===== config.mk =====
export PLATFORM = asap7
export DESIGN_NAME = fault_detect_ctrl
export DESIGN_NICKNAME = d
export VERILOG_FILES = /design/src/rtl/fdc_pkg.sv /design/src/rtl/fdc_sat_cnt.sv /design/src/rtl/fault_detect_ctrl.sv
export SDC_FILE = /design/constraint.sdc
export NUM_CORES = 1
export LEC_CHECK = 0
export ABC_AREA = 1
export BUFFER_PORTS_ARGS = -buffer_cell BUFx2_ASAP7_75t_R
export CAP_MARGIN = 20
export CELL_PAD_IN_SITES_DETAIL_PLACEMENT = 2
export CELL_PAD_IN_SITES_GLOBAL_PLACEMENT = 2
export CORE_MARGIN = 3
export CORE_UTILIZATION = 24
export CORNER = BC
export CTS_BUF_LIST = BUFx2_ASAP7_75t_R
export DETAILED_ROUTE_END_ITERATION = 12
export HOLD_SLACK_MARGIN = 6.0
export PLACE_DENSITY = 0.63
export SLEW_MARGIN = 20
export SYNTH_ARGS = -nofsm -noshare
export SYNTH_HDL_FRONTEND = slang
export SYNTH_SLANG_ARGS = --single-unit

===== constraint.sdc =====
# times in ps, capacitances in fF
create_clock -name clk -period 370 [get_ports clk]
set_input_delay 0 -clock clk [delete_from_list [all_inputs] [get_ports clk]]
set_output_delay 0 -clock clk [all_outputs]
set_load 0.5 [all_outputs]

===== src/rtl/fdc_pkg.sv =====
// Shared types and default sizing for the fault-detection campaign controller.
// The optional early-exit behaviour is selected with FDC_EARLY_EXIT_EN (see fault_detect_ctrl).
package fdc_pkg;

    localparam int DEF_OUT_BITS = 25;
    localparam int DEF_PAT_CNT  = 64;
    localparam int DEF_CNT_W    = 16;

    typedef enum logic [2:0] {
        ST_IDLE   = 3'd0,
        ST_APPLY  = 3'd1,
        ST_NEXT   = 3'd2,
        ST_SETTLE = 3'd3,
        ST_DONE   = 3'd4
    } fdc_state_e;

    // Pattern counter width; a single-pattern campaign still needs a 1-bit counter.
    function automatic int pat_w(input int n);
        return (n > 1) ? $clog2(n) : 1;
    endfunction

endpackage


===== src/rtl/fdc_sat_cnt.sv =====
// Saturating counter with synchronous clear and single-step increment enable.
module fdc_sat_cnt #(
    parameter int W = 16
) (
    input  logic         clk,
    input  logic         rst,
    input  logic         clr,
    input  logic         inc,
    output logic [W-1:0] cnt
);

    localparam logic [W-1:0] CNT_MAX = '1;

    always_ff @(posedge clk or posedge rst) begin
        if (rst) begin
            cnt <= '0;
        end else if (clr) begin
            cnt <= '0;
        end else if (inc && (cnt != CNT_MAX)) begin
            cnt <= cnt + W'(1);
        end
    end

endmodule


===== src/rtl/fault_detect_ctrl.sv =====
// Fault-simulation campaign controller: applies PAT_CNT patterns per injected fault and
// counts faults whose CUT response ever differs from the fault-free one. Macro: FDC_EARLY_EXIT_EN.
module fault_detect_ctrl
    import fdc_pkg::*;
#(
    parameter int OUT_BITS = DEF_OUT_BITS,
    parameter int PAT_CNT  = DEF_PAT_CNT,
    parameter int CNT_W    = DEF_CNT_W
) (
    input  logic                clk,
    input  logic                rst,
    input  logic                start,
    input  logic [OUT_BITS-1:0] CUT_OP,
    input  logic [OUT_BITS-1:0] FF_OP,
    input  logic                FIL_END,
    output logic                FIL_INC,
    output logic                TPG_EN,
    output logic                busy,
    output logic                done,
    output logic [CNT_W-1:0]    det_cnt,
    output logic [CNT_W-1:0]    tot_cnt
);

    localparam int            PW       = pat_w(PAT_CNT);
    localparam logic [PW-1:0] PAT_LAST = PW'(PAT_CNT - 1);

    fdc_state_e    state;
    fdc_state_e    state_nxt;
    logic [PW-1:0] pat_cnt;
    logic          det_flag;
    logic          mismatch;
    logic          last_pat;
    logic          early_exit;
    logic          cnt_clr;
    logic          tot_inc;
    logic          det_inc;

    // Compared combinationally so the verdict belongs to the pattern on the bus this cycle.
    assign mismatch = |(CUT_OP ^ FF_OP);
    assign last_pat = (pat_cnt == PAT_LAST);

`ifdef FDC_EARLY_EXIT_EN
    assign early_exit = det_flag;
`else
    assign early_exit = 1'b0;
`endif

    always_ff @(posedge clk or posedge rst) begin
        if (rst) begin
            state <= ST_IDLE;
        end else begin
            state <= state_nxt;
        end
    end

    always_comb begin
        state_nxt = state;
        TPG_EN    = 1'b0;
        FIL_INC   = 1'b0;
        busy      = 1'b0;
        done      = 1'b0;
        cnt_clr   = 1'b0;
        tot_inc   = 1'b0;
        det_inc   = 1'b0;
        case (state)
            ST_IDLE: begin
                if (start) begin
                    cnt_clr   = 1'b1;
                    state_nxt = ST_APPLY;
                end
            end
            ST_APPLY: begin
                busy   = 1'b1;
                TPG_EN = 1'b1;
                if (last_pat || early_exit) begin
                    state_nxt = ST_NEXT;
                end
            end
            ST_NEXT: begin
                busy    = 1'b1;
                tot_inc = 1'b1;
                det_inc = det_flag;
                // The last fault ends the campaign without asking for another injection.
                if (FIL_END) begin
                    state_nxt = ST_DONE;
                end else begin
                    FIL_INC   = 1'b1;
                    state_nxt = ST_SETTLE;
                end
            end
            ST_SETTLE: begin
                busy      = 1'b1;
                state_nxt = ST_APPLY;
            end
            ST_DONE: begin
                done = 1'b1;
                if (start) begin
                    cnt_clr   = 1'b1;
                    state_nxt = ST_APPLY;
                end
            end
            default: begin
                state_nxt = ST_IDLE;
            end
        endcase
    end

    always_ff @(posedge clk or posedge rst) begin
        if (rst) begin
            pat_cnt  <= '0;
            det_flag <= 1'b0;
        end else begin
            case (state)
                ST_IDLE, ST_DONE: begin
                    if (start) begin
                        pat_cnt  <= '0;
                        det_flag <= 1'b0;
                    end
                end
                ST_APPLY: begin
                    pat_cnt  <= pat_cnt + PW'(1);
                    det_flag <= det_flag | mismatch;
                end
                ST_SETTLE: begin
                    pat_cnt  <= '0;
                    det_flag <= 1'b0;
                end
                default: begin
                    pat_cnt  <= pat_cnt;
                    det_flag <= det_flag;
                end
            endcase
        end
    end

    // det_cnt only steps alongside tot_cnt and both saturate at the same ceiling.
    fdc_sat_cnt #(.W(CNT_W)) u_det_cnt (
        .clk (clk),
        .rst (rst),
        .clr (cnt_clr),
        .inc (det_inc),
        .cnt (det_cnt)
    );

    fdc_sat_cnt #(.W(CNT_W)) u_tot_cnt (
        .clk (clk),
        .rst (rst),
        .clr (cnt_clr),
        .inc (tot_inc),
        .cnt (tot_cnt)
    );

endmodule


==> results.yml, run 1 <==
drt:
  wl_m4_um: 245
  vias_per_cell: 5.418
  drt_iter0_drc: 20
  m3_length_um: 477
  ant_nets: 0
  firstDrtPassIters: 4
  post_drt_wl_per_cell_um: 2.010
  vias: 3218
  wl_m2_um: 420
  route.detailed.drc: 0
  routed_wl_um: 1194
timing:
  slew_headroom_pct: 58.99
  timing.final.ws_setup_ps: 122.0
  finalHoldViolations: 0
  timing.fmax_mhz: 4032
  rsz0062_at_grt: "no"
  fin_setup_tns_ps: 0
  slew_viol_final: 0
  post-route-min-period_ps: 248.0
  post-route-period-util_pct: 67.03
  final.setup_skew_ps: 4.538
  hold_slack_ps: 7.661
  worst_pin_slew_ps: 131.2
  finalSetupViolations: 0
pwr:
  peakVddDrop_v: 0.002767
  p_sw_uw: 245.8
  seqPwrFrac_pct: 31.9
  p_clk_share_pct: 16.2
  p_int_uw: 270.6
  power_leakage_nw: 30.52
  combPwrFrac_pct: 51.9
  switching_share_pct: 47.60
  powerDensity_mw_per_mm2: 8877
clock_tree:
  clk_pin_slew_ps: 30
  cts_max_path_buffers: 2
  root_buffer: "BUFx2"
  clk-insertion-delay-late_ps: 43
  h-tree-depth: 2
  cts_tree: "done"
  cts_buffers: 5
  ctsResizeCount: 0
  cts.sinks: 42
grt:
  grt_start_max_net_pins: 43
  grt_pass1_wl_um: 1813
  grt_pass1_vias: 3352
  grtUsageTotal_pct: 3.727
  overflow: 0
floorplan:
  dieArea_um2: 392.2
  core-area_um2: 185.9
  die-width_um: 19.80
  start_util_pct: 24.60
  die_h_um: 19.80
  num_rows: 50
  top_level_ports: 90
synth:
  synth_top_area_cell: "DFFASRHQNx1"
  ys_types: 26
  synthTopCellsByArea: "DFFASRHQNx1, XOR2x2, OAI21x1"
  ys_ff_latch: 42
  ys_seq_area_share_pct: 34.81
  synthCells: 346
  avgSynthCellArea_um2: 0.1322
  syn_area_um2: 45.74
  synth_top_area_share_pct: 34.81
  yosysWarnings: 1
critical_path:
  cp.arrival_ps: 276
  path_max_fanout: 10
  rr_startpoint: "u_det_cnt.cnt[0]"
  timing.critical_path.required_ps: 398
  critPathKind: "flop to flop"
  rrSetupSlack_ps: 122
  rr_worst_depth: 9
  start_kind: "flop"
  crit_path_end_kind: "flop"
  critical_path.startpoint: "u_det_cnt.cnt[0]"
  critical_path.reg2reg.endpoint: "u_det_cnt.cnt[7]"
cells_and_area:
  final_common_cell: "BUFx2"
  design_area_um2: 58.17
  mostFrequentLayoutCells: "BUFx2, INVx1, NAND2x1, NOR2x1"
  layout.nets: 547
  syn_to_final_growth_pct: 27.19
  antenna_cells: 0
  drive_gt1_share_pct: 36.64
hold_path:
  holdCritPathClass: "input pin to asynchronous set/reset pin"
placement:
  pre_cts_ws_ps: 126.6
  placed_area_um2: 56.67
  port_buffers: 89
  routabilityCongestion: 0.5330
  dp_hpwl_um: 1008
flow_run:
  drv_cap: 0
status:
  status: "finished, final reports clean"
## worst max-delay path, cell delays in order, from the launching register on
cell,delay (ps)
DFFASRHQNx1,64
NOR2x2,23
NAND2x2,23
NOR2x2,21
NAND2x2,11
NOR2x1,12
AOI21x1,30
BUFx6f,25
NAND2x1,10
OAI21x1,6
## cell usage after synthesis
| cell type | n |
|---|---|
| AND3x1 | 11 |
| AND4x2 | 1 |
| NAND2x2 | 5 |
| AND4x1 | 1 |
| NAND2x1 | 45 |
| NAND3x1 | 4 |
| AND2x2 | 10 |
| OAI21x1 | 36 |
| NOR2x1 | 45 |
| XNOR2x2 | 9 |
| AO21x1 | 13 |
| INVx1 | 58 |
| DFFASRHQNx1 | 42 |
| BUFx2 | 2 |
| OR4x1 | 2 |
| OA21x2 | 2 |
| BUFx4f | 1 |
| BUFx6f | 1 |
| NOR2x2 | 3 |
| OA211x2 | 2 |
| BUFx3 | 2 |
| AOI21x1 | 11 |
| OR4x2 | 1 |
| XOR2x2 | 35 |
| NOR3x1 | 3 |
| TIEHIx1 | 1 |
## layer usage
metal | vias to the layer above | part of all wire [%] | track usage (%)
M4 | 32 | 21 | 4.404
M2 | 1741 | 35 | 6.612
M5 | 0 | 4.2 | 1.255
M3 | 127 | 40 | 6.344
M1 | 1318 | - | -
M7 | - | 0 | 0
M6 | 0 | 0 | 0
## worst max path at each step
stage / end / slack, ps
floorplan: u_det_cnt.cnt[0] / 145
global placement: u_det_cnt.cnt[0] / 116
detailed placement: u_det_cnt.cnt[1] / 127
CTS: u_det_cnt.cnt[14] / 122
global route: u_det_cnt.cnt[14] / 110
finish: u_det_cnt.cnt[7] / 122
## what timing repair did
action / in CTS / in global routing
endpoints found under the hold margin: 49 / 0
hold buffers: 13 / 0
setup buffers: 0 / 0
endpoints found under the setup margin: 0 / 0
## stage by stage
step	total power, mW	util [%]	cells
2_1_floorplan	0.3863	-	387
3_3_place_gp	0.4325	30.41	572
3_5_place_dp	0.4360	30.49	573
4_1_cts	0.5273	31.29	594
5_1_grt	0.5456	31.29	594
6_report	0.5164	31.29	594
## power by group through the flow
stage | registers, mW | clock network (mW) | logic (mW)
after floorplan | 0.166 | 0 | 0.221
after global placement | 0.168 | 0 | 0.264
after detailed placement | 0.168 | 0 | 0.268
after CTS | 0.165 | 0.0884 | 0.274
after global routing | 0.167 | 0.0922 | 0.286
final | 0.165 | 0.0839 | 0.268
## sequential cells by signal, summed over array words and instances (netlist names)
register and flops:
pat_cnt 6, det_flag 1, u_tot_cnt.cnt 16, state 3, u_det_cnt.cnt 16
## final cells by class
type,count,area [µm²]
fillers,1076,127.7
well taps,100,2.916
tie cells,42,1.837
flip-flops and latches,42,15.92
repair buffers,105,7.757
inverters,58,2.537
clock inverters,3,0.1895
clock buffers,5,0.3645
multi-input cells,239,26.65
## cell families after synthesis
family	synth area share, %
buffers and inverters	6.822
other	0.09563
and+or+nand+nor	27.41
xor gates and xnor gates	15.43
AOI/OAI and AO/OA	15.43
DFF	34.81
Power figures use the tool's default switching activity.
==> run 2: changes to the inputs <==
clock period = 240 ps   (was 370 ps; I/O delays follow)
==> results.yml, run 2 (synthesis results as in run 1) <==
drt:
  firstDrtPassIters: 4
  drt_iter0_drc: 40
  ant_nets: 0
  post_drt_wl_per_cell_um: 2.043
  vias: 3296
  routed_wl_um: 1228
  route.detailed.drc: 0
  vias_per_cell: 5.484
critical_path:
  path_buf_inv: 1
  crit_path_end_kind: "flop"
  start_kind: "flop"
  cp_top_family: "simple AND/OR/NAND/NOR gates"
  critPathKind: "flop to flop"
  path_max_fanout: 7
  timing.critical_path.required_ps: 268
  cp_common_cell: "NAND2x1"
  cp.arrival_ps: 251
  path_cells: "NOR2x1, NAND2x1, NOR2x2, NAND2x2, INVx1, NAND2x1, XOR2x2, OAI21x1"
  max_stage_delay_ps: 55
  slowest_stage: "DFFASRHQNx1"
floorplan:
  dieArea_um2: 392.2
  top_level_ports: 90
  start_util_pct: 24.60
  num_rows: 50
  die_h_um: 19.80
  die-width_um: 19.80
  core-area_um2: 185.9
cells_and_area:
  stdcell_count: 601
  final_common_cell: "BUFx2"
  mostFrequentLayoutCells: "BUFx2, INVx1, NAND2x1, NOR2x1"
  fill_cells: 1089
  layout.nets: 554
  design_area_um2: 58.80
  antenna_cells: 0
  reg_top3: "u_det_cnt.cnt x16, u_tot_cnt.cnt x16, pat_cnt x6"
  drive_gt1_share_pct: 37.52
  syn_to_final_growth_pct: 28.56
clock_tree:
  cts_max_path_buffers: 2
  cts_setup_buffers: 0
  root_buffer: "BUFx2"
  clk-insertion-delay-late_ps: 43
  ctsResizeCount: 0
  cts_buffers: 5
  cts.sinks: 42
  clk_pin_slew_ps: 30
  cts_tree: "done"
  h-tree-depth: 2
grt:
  gr-usage-m2_pct: 6.862
  top_usage_layer: "M3"
  grt_pass1_vias: 3443
  grtUsageTotal_pct: 3.898
  use_m4_pct: 4.503
  overflow: 0
  m3_usage_pct: 6.868
  grt_pass1_wl_um: 1911
  grt_start_max_net_pins: 43
pwr:
  switching_share_pct: 46.56
  p_clk_share_pct: 15.6
  peakVddDrop_v: 0.002357
  p_sw_uw: 380.5
  p_int_uw: 436.6
  power_leakage_nw: 31.36
  combPwrFrac_pct: 54.0
  powerDensity_mw_per_mm2: 13900
  seqPwrFrac_pct: 30.4
timing:
  rsz0062_at_grt: "no"
  post-route-min-period_ps: 222.5
  slew_headroom_pct: 67.55
  final.setup_skew_ps: 4.374
  finalHoldViolations: 0
  post-route-period-util_pct: 92.69
  fin_setup_tns_ps: 0
  hold_slack_ps: 9.216
  slew_viol_final: 0
  worst_pin_slew_ps: 103.9
  timing.fmax_mhz: 4495
  finalSetupViolations: 0
status:
  status: "finished, final reports clean"
placement:
  placed_cells: 581
  port_buffers: 89
  routabilityCongestion: 0.5314
  dp_hpwl_um: 1053
  placed_area_um2: 57.37
hold_path:
  holdCritPathClass: "input pin to asynchronous set/reset pin"
flow_run:
  drv_cap: 0
-- run 2: what timing repair did --
action,CTS,global route
hold endpoints to repair,56,0
hold buffers,12,0
endpoints found under the setup margin,0,0
-- run 2: through the flow --
stage | utilization, % | power [mW] | setup slack [ps]
finish | 31.63 | 0.8172 | 17.55
global placement | 30.86 | 0.6921 | 28.37
detailed placement | 30.86 | 0.6976 | 22.83
CTS | 31.63 | 0.8348 | 16.14
global route | 31.63 | 0.8632 | 6.102
floorplan | - | 0.5955 | 15.46
-- run 2: area by class of cell --
| type | instances | area, µm² | share of cell area [%] |
|---|---|---|---|
| multi-input combinational | 239 | 26.65 | 45.33 |
| tie | 42 | 1.837 | 3.124 |
| inverter | 58 | 2.537 | 4.314 |
| tap | 100 | 2.916 | 4.959 |
| clock buffer | 6 | 0.4374 | 0.7439 |
| timing repair buffer | 112 | 8.384 | 14.26 |
| clock inverter | 2 | 0.1166 | 0.1984 |
| sequential | 42 | 15.92 | 27.08 |
-- run 2: metal layers --
layer  share of wire (%)  wire (µm)
M6                     0          0
M2                    35        427
M3                    41        506
M4                    20        249
M5                   3.7         45
M7                     0          0
-- run 2: final timing paths --
kind / slack (ps) / from / cells past startpoint / endpoint
setup / recovery: 18 / u_tot_cnt.cnt[0] / 8 / u_tot_cnt.cnt[12]
hold / removal: 9 / rst / 5 / u_det_cnt.cnt[4]
setup reg to reg: 18 / u_tot_cnt.cnt[0] / 8 / u_tot_cnt.cnt[12]
hold reg to reg: 39 / u_det_cnt.cnt[10] / 1 / u_det_cnt.cnt[10]
max in group asynchronous: 203 / rst / 5 / state[0]
min in group clk: 11 / CUT_OP[12] / 8 / det_flag
-- run 2: tightest hold or removal path, stage by stage --
cell and delay [ps]:
BUFx2 10, BUFx2 12, BUFx2 12, INVx1 5, BUFx3 41
-- run 2: power groups by stage --
stage / combinational (mW) / sequential, mW / clock, mW
after detailed placement: 0.443 / 0.254 / 0
after CTS: 0.451 / 0.249 / 0.135
after floorplan: 0.340 / 0.255 / 0
final: 0.441 / 0.248 / 0.128
after global placement: 0.439 / 0.253 / 0
after global routing: 0.470 / 0.252 / 0.142
==> run 3: changes to the inputs <==
RECOVER_POWER = 100   (was default)
==> results.yml, run 3 (synthesis results as in run 1) <==
flow_run:
  drv_cap: 0
critical_path:
  start_kind: "flop"
  max_stage_delay_ps: 57
  crit_path_end_kind: "flop"
  critical_path.reg2reg.endpoint: "u_det_cnt.cnt[10]"
  path_cells: "NOR2x1, NAND2x2, NOR3x1, NAND2x1, NOR2x1, OAI21x1, BUFx3, OAI21x1"
  slowest_stage: "DFFASRHQNx1"
  cp_top_family: "simple AND/OR/NAND/NOR gates"
  rrSetupSlack_ps: 16
  path_max_fanout: 10
  rr_startpoint: "u_det_cnt.cnt[3]"
  path_buf_inv: 1
  critPathKind: "flop to flop"
  timing.critical_path.required_ps: 278
  rr_worst_depth: 8
  cp.arrival_ps: 262
hold_path:
  worstHoldEndpoint: "det_flag"
  hold_path_startpoint: "CUT_OP[12]"
  holdPathStages: 8
  holdCritPathClass: "input pin to flop"
cells_and_area:
  syn_to_final_growth_pct: 28.24
  final_common_cell: "BUFx2"
  antenna_cells: 0
  mostFrequentLayoutCells: "BUFx2, INVx1, NAND2x1, NOR2x1"
  fill_cells: 1092
  layout.nets: 554
  reg_top3: "u_det_cnt.cnt x16, u_tot_cnt.cnt x16, pat_cnt x6"
  drive_gt1_share_pct: 37.52
  design_area_um2: 58.66
clock_tree:
  cts_buffers: 5
  h-tree-depth: 2
  ctsResizeCount: 0
  root_buffer: "BUFx2"
  clk_pin_slew_ps: 28
  clk-insertion-delay-late_ps: 43
  cts.sinks: 42
  cts_max_path_buffers: 2
  cts_tree: "done"
timing:
  rsz0062_at_grt: "no"
  timing.final.ws_setup_ps: 16.39
  fin_setup_tns_ps: 0
  worst_pin_slew_ps: 146.3
  finalSetupViolations: 0
  slew_headroom_pct: 54.27
  finalHoldViolations: 0
  final.setup_skew_ps: 4.417
  post-route-min-period_ps: 223.6
  timing.fmax_mhz: 4472
  post-route-period-util_pct: 93.17
  slew_viol_final: 0
pwr:
  power_leakage_nw: 31.04
  combPwrFrac_pct: 53.6
  switching_share_pct: 46.80
  p_clk_share_pct: 15.7
  p_sw_uw: 379.4
  p_int_uw: 431.2
  powerDensity_mw_per_mm2: 13820
  total_power_uw: 810.6
  peakVddDrop_v: 0.002329
  seqPwrFrac_pct: 30.6
floorplan:
  num_rows: 50
  core-area_um2: 185.9
  top_level_ports: 90
  die_h_um: 19.80
  start_util_pct: 24.60
  dieArea_um2: 392.2
  die-width_um: 19.80
grt:
  grt_pass1_vias: 3443
  grt_pass1_wl_um: 1911
  overflow: 0
  grt_start_max_net_pins: 43
  grtUsageTotal_pct: 3.898
drt:
  vias_per_cell: 5.481
  drt_iter0_drc: 40
  ant_nets: 0
  post_drt_wl_per_cell_um: 2.043
  route.detailed.drc: 0
  vias: 3294
  firstDrtPassIters: 4
  routed_wl_um: 1228
status:
  status: "finished, final reports clean"
placement:
  placed_area_um2: 57.37
  routabilityCongestion: 0.5314
  port_buffers: 89
  pre_cts_ws_ps: 22.83
  dp_hpwl_um: 1053
-- run 3: cell count changes in the layout (fill, tap and decap cells not counted) --
cell    previous run  this run
BUFx6f             1         0
BUFx2            107       113
BUFx3             10         5
-- run 3: how the worst max path moves through the flow --
stage                           startpoint           endpoint  depth (start not counted)  slack [ps]
final                     u_det_cnt.cnt[3]  u_det_cnt.cnt[10]                          8          16
after global routing      u_det_cnt.cnt[3]   u_det_cnt.cnt[7]                          8           5
after CTS                 u_tot_cnt.cnt[0]  u_tot_cnt.cnt[12]                          8          16
after detailed placement  u_tot_cnt.cnt[0]  u_tot_cnt.cnt[12]                          8          23
after global placement    u_det_cnt.cnt[3]   u_det_cnt.cnt[7]                          9          28
after floorplan           u_det_cnt.cnt[0]   u_det_cnt.cnt[0]                          9          15
-- run 3: power by group through the flow --
stage	Clock, mW	Combinational, mW	Sequential [mW]
finish	0.128	0.435	0.248
global route	0.142	0.463	0.252
CTS	0.135	0.451	0.249
detailed placement	0	0.443	0.254
global placement	0	0.439	0.253
floorplan	0	0.340	0.255
-- run 3: layout make-up --
cell class | count | area [µm²] | area share, %
Clock inverter | 2 | 0.1166 | 0.1989
Timing Repair Buffer | 112 | 8.238 | 14.04
Sequential cell | 42 | 15.92 | 27.14
Tie cell | 42 | 1.837 | 3.132
Tap cell | 100 | 2.916 | 4.971
Inverter | 58 | 2.537 | 4.325
Multi-Input combinational cell | 239 | 26.65 | 45.44
Clock buffer | 6 | 0.4374 | 0.7457
-- run 3: worst register-to-register path, stage delays in order, from the launching register on --
cell and delay (ps):
DFFASRHQNx1 57, NOR2x1 22, NAND2x2 22, NOR3x1 21, NAND2x1 15, NOR2x1 10, OAI21x1 28, BUFx3 33
OAI21x1 12
-- run 3: timing repair --
item	in CTS	in global routing
hold endpoints to repair	56	0
hold buffers	12	0
setup buffers	0	0
-- run 3: per-stage QoR --
stage	hold slack, ps	instances	util [%]
final	11.36	601	31.55
after CTS	7.340	601	31.63
after floorplan	2.908	387	-
after global routing	9.071	601	31.55
after detailed placement	18.17	581	30.86
after global placement	18.11	581	30.86
-- run 3: metal layers --
layer	share of wire (%)	global-route usage [%]	wire, µm	up-vias
M5	3.7	1.163	45	0
M7	0	0	0	-
M6	0	0	0	0
M4	20	4.503	250	38
M3	41	6.868	506	144
M2	35	6.862	425	1780
M1	-	-	-	1332
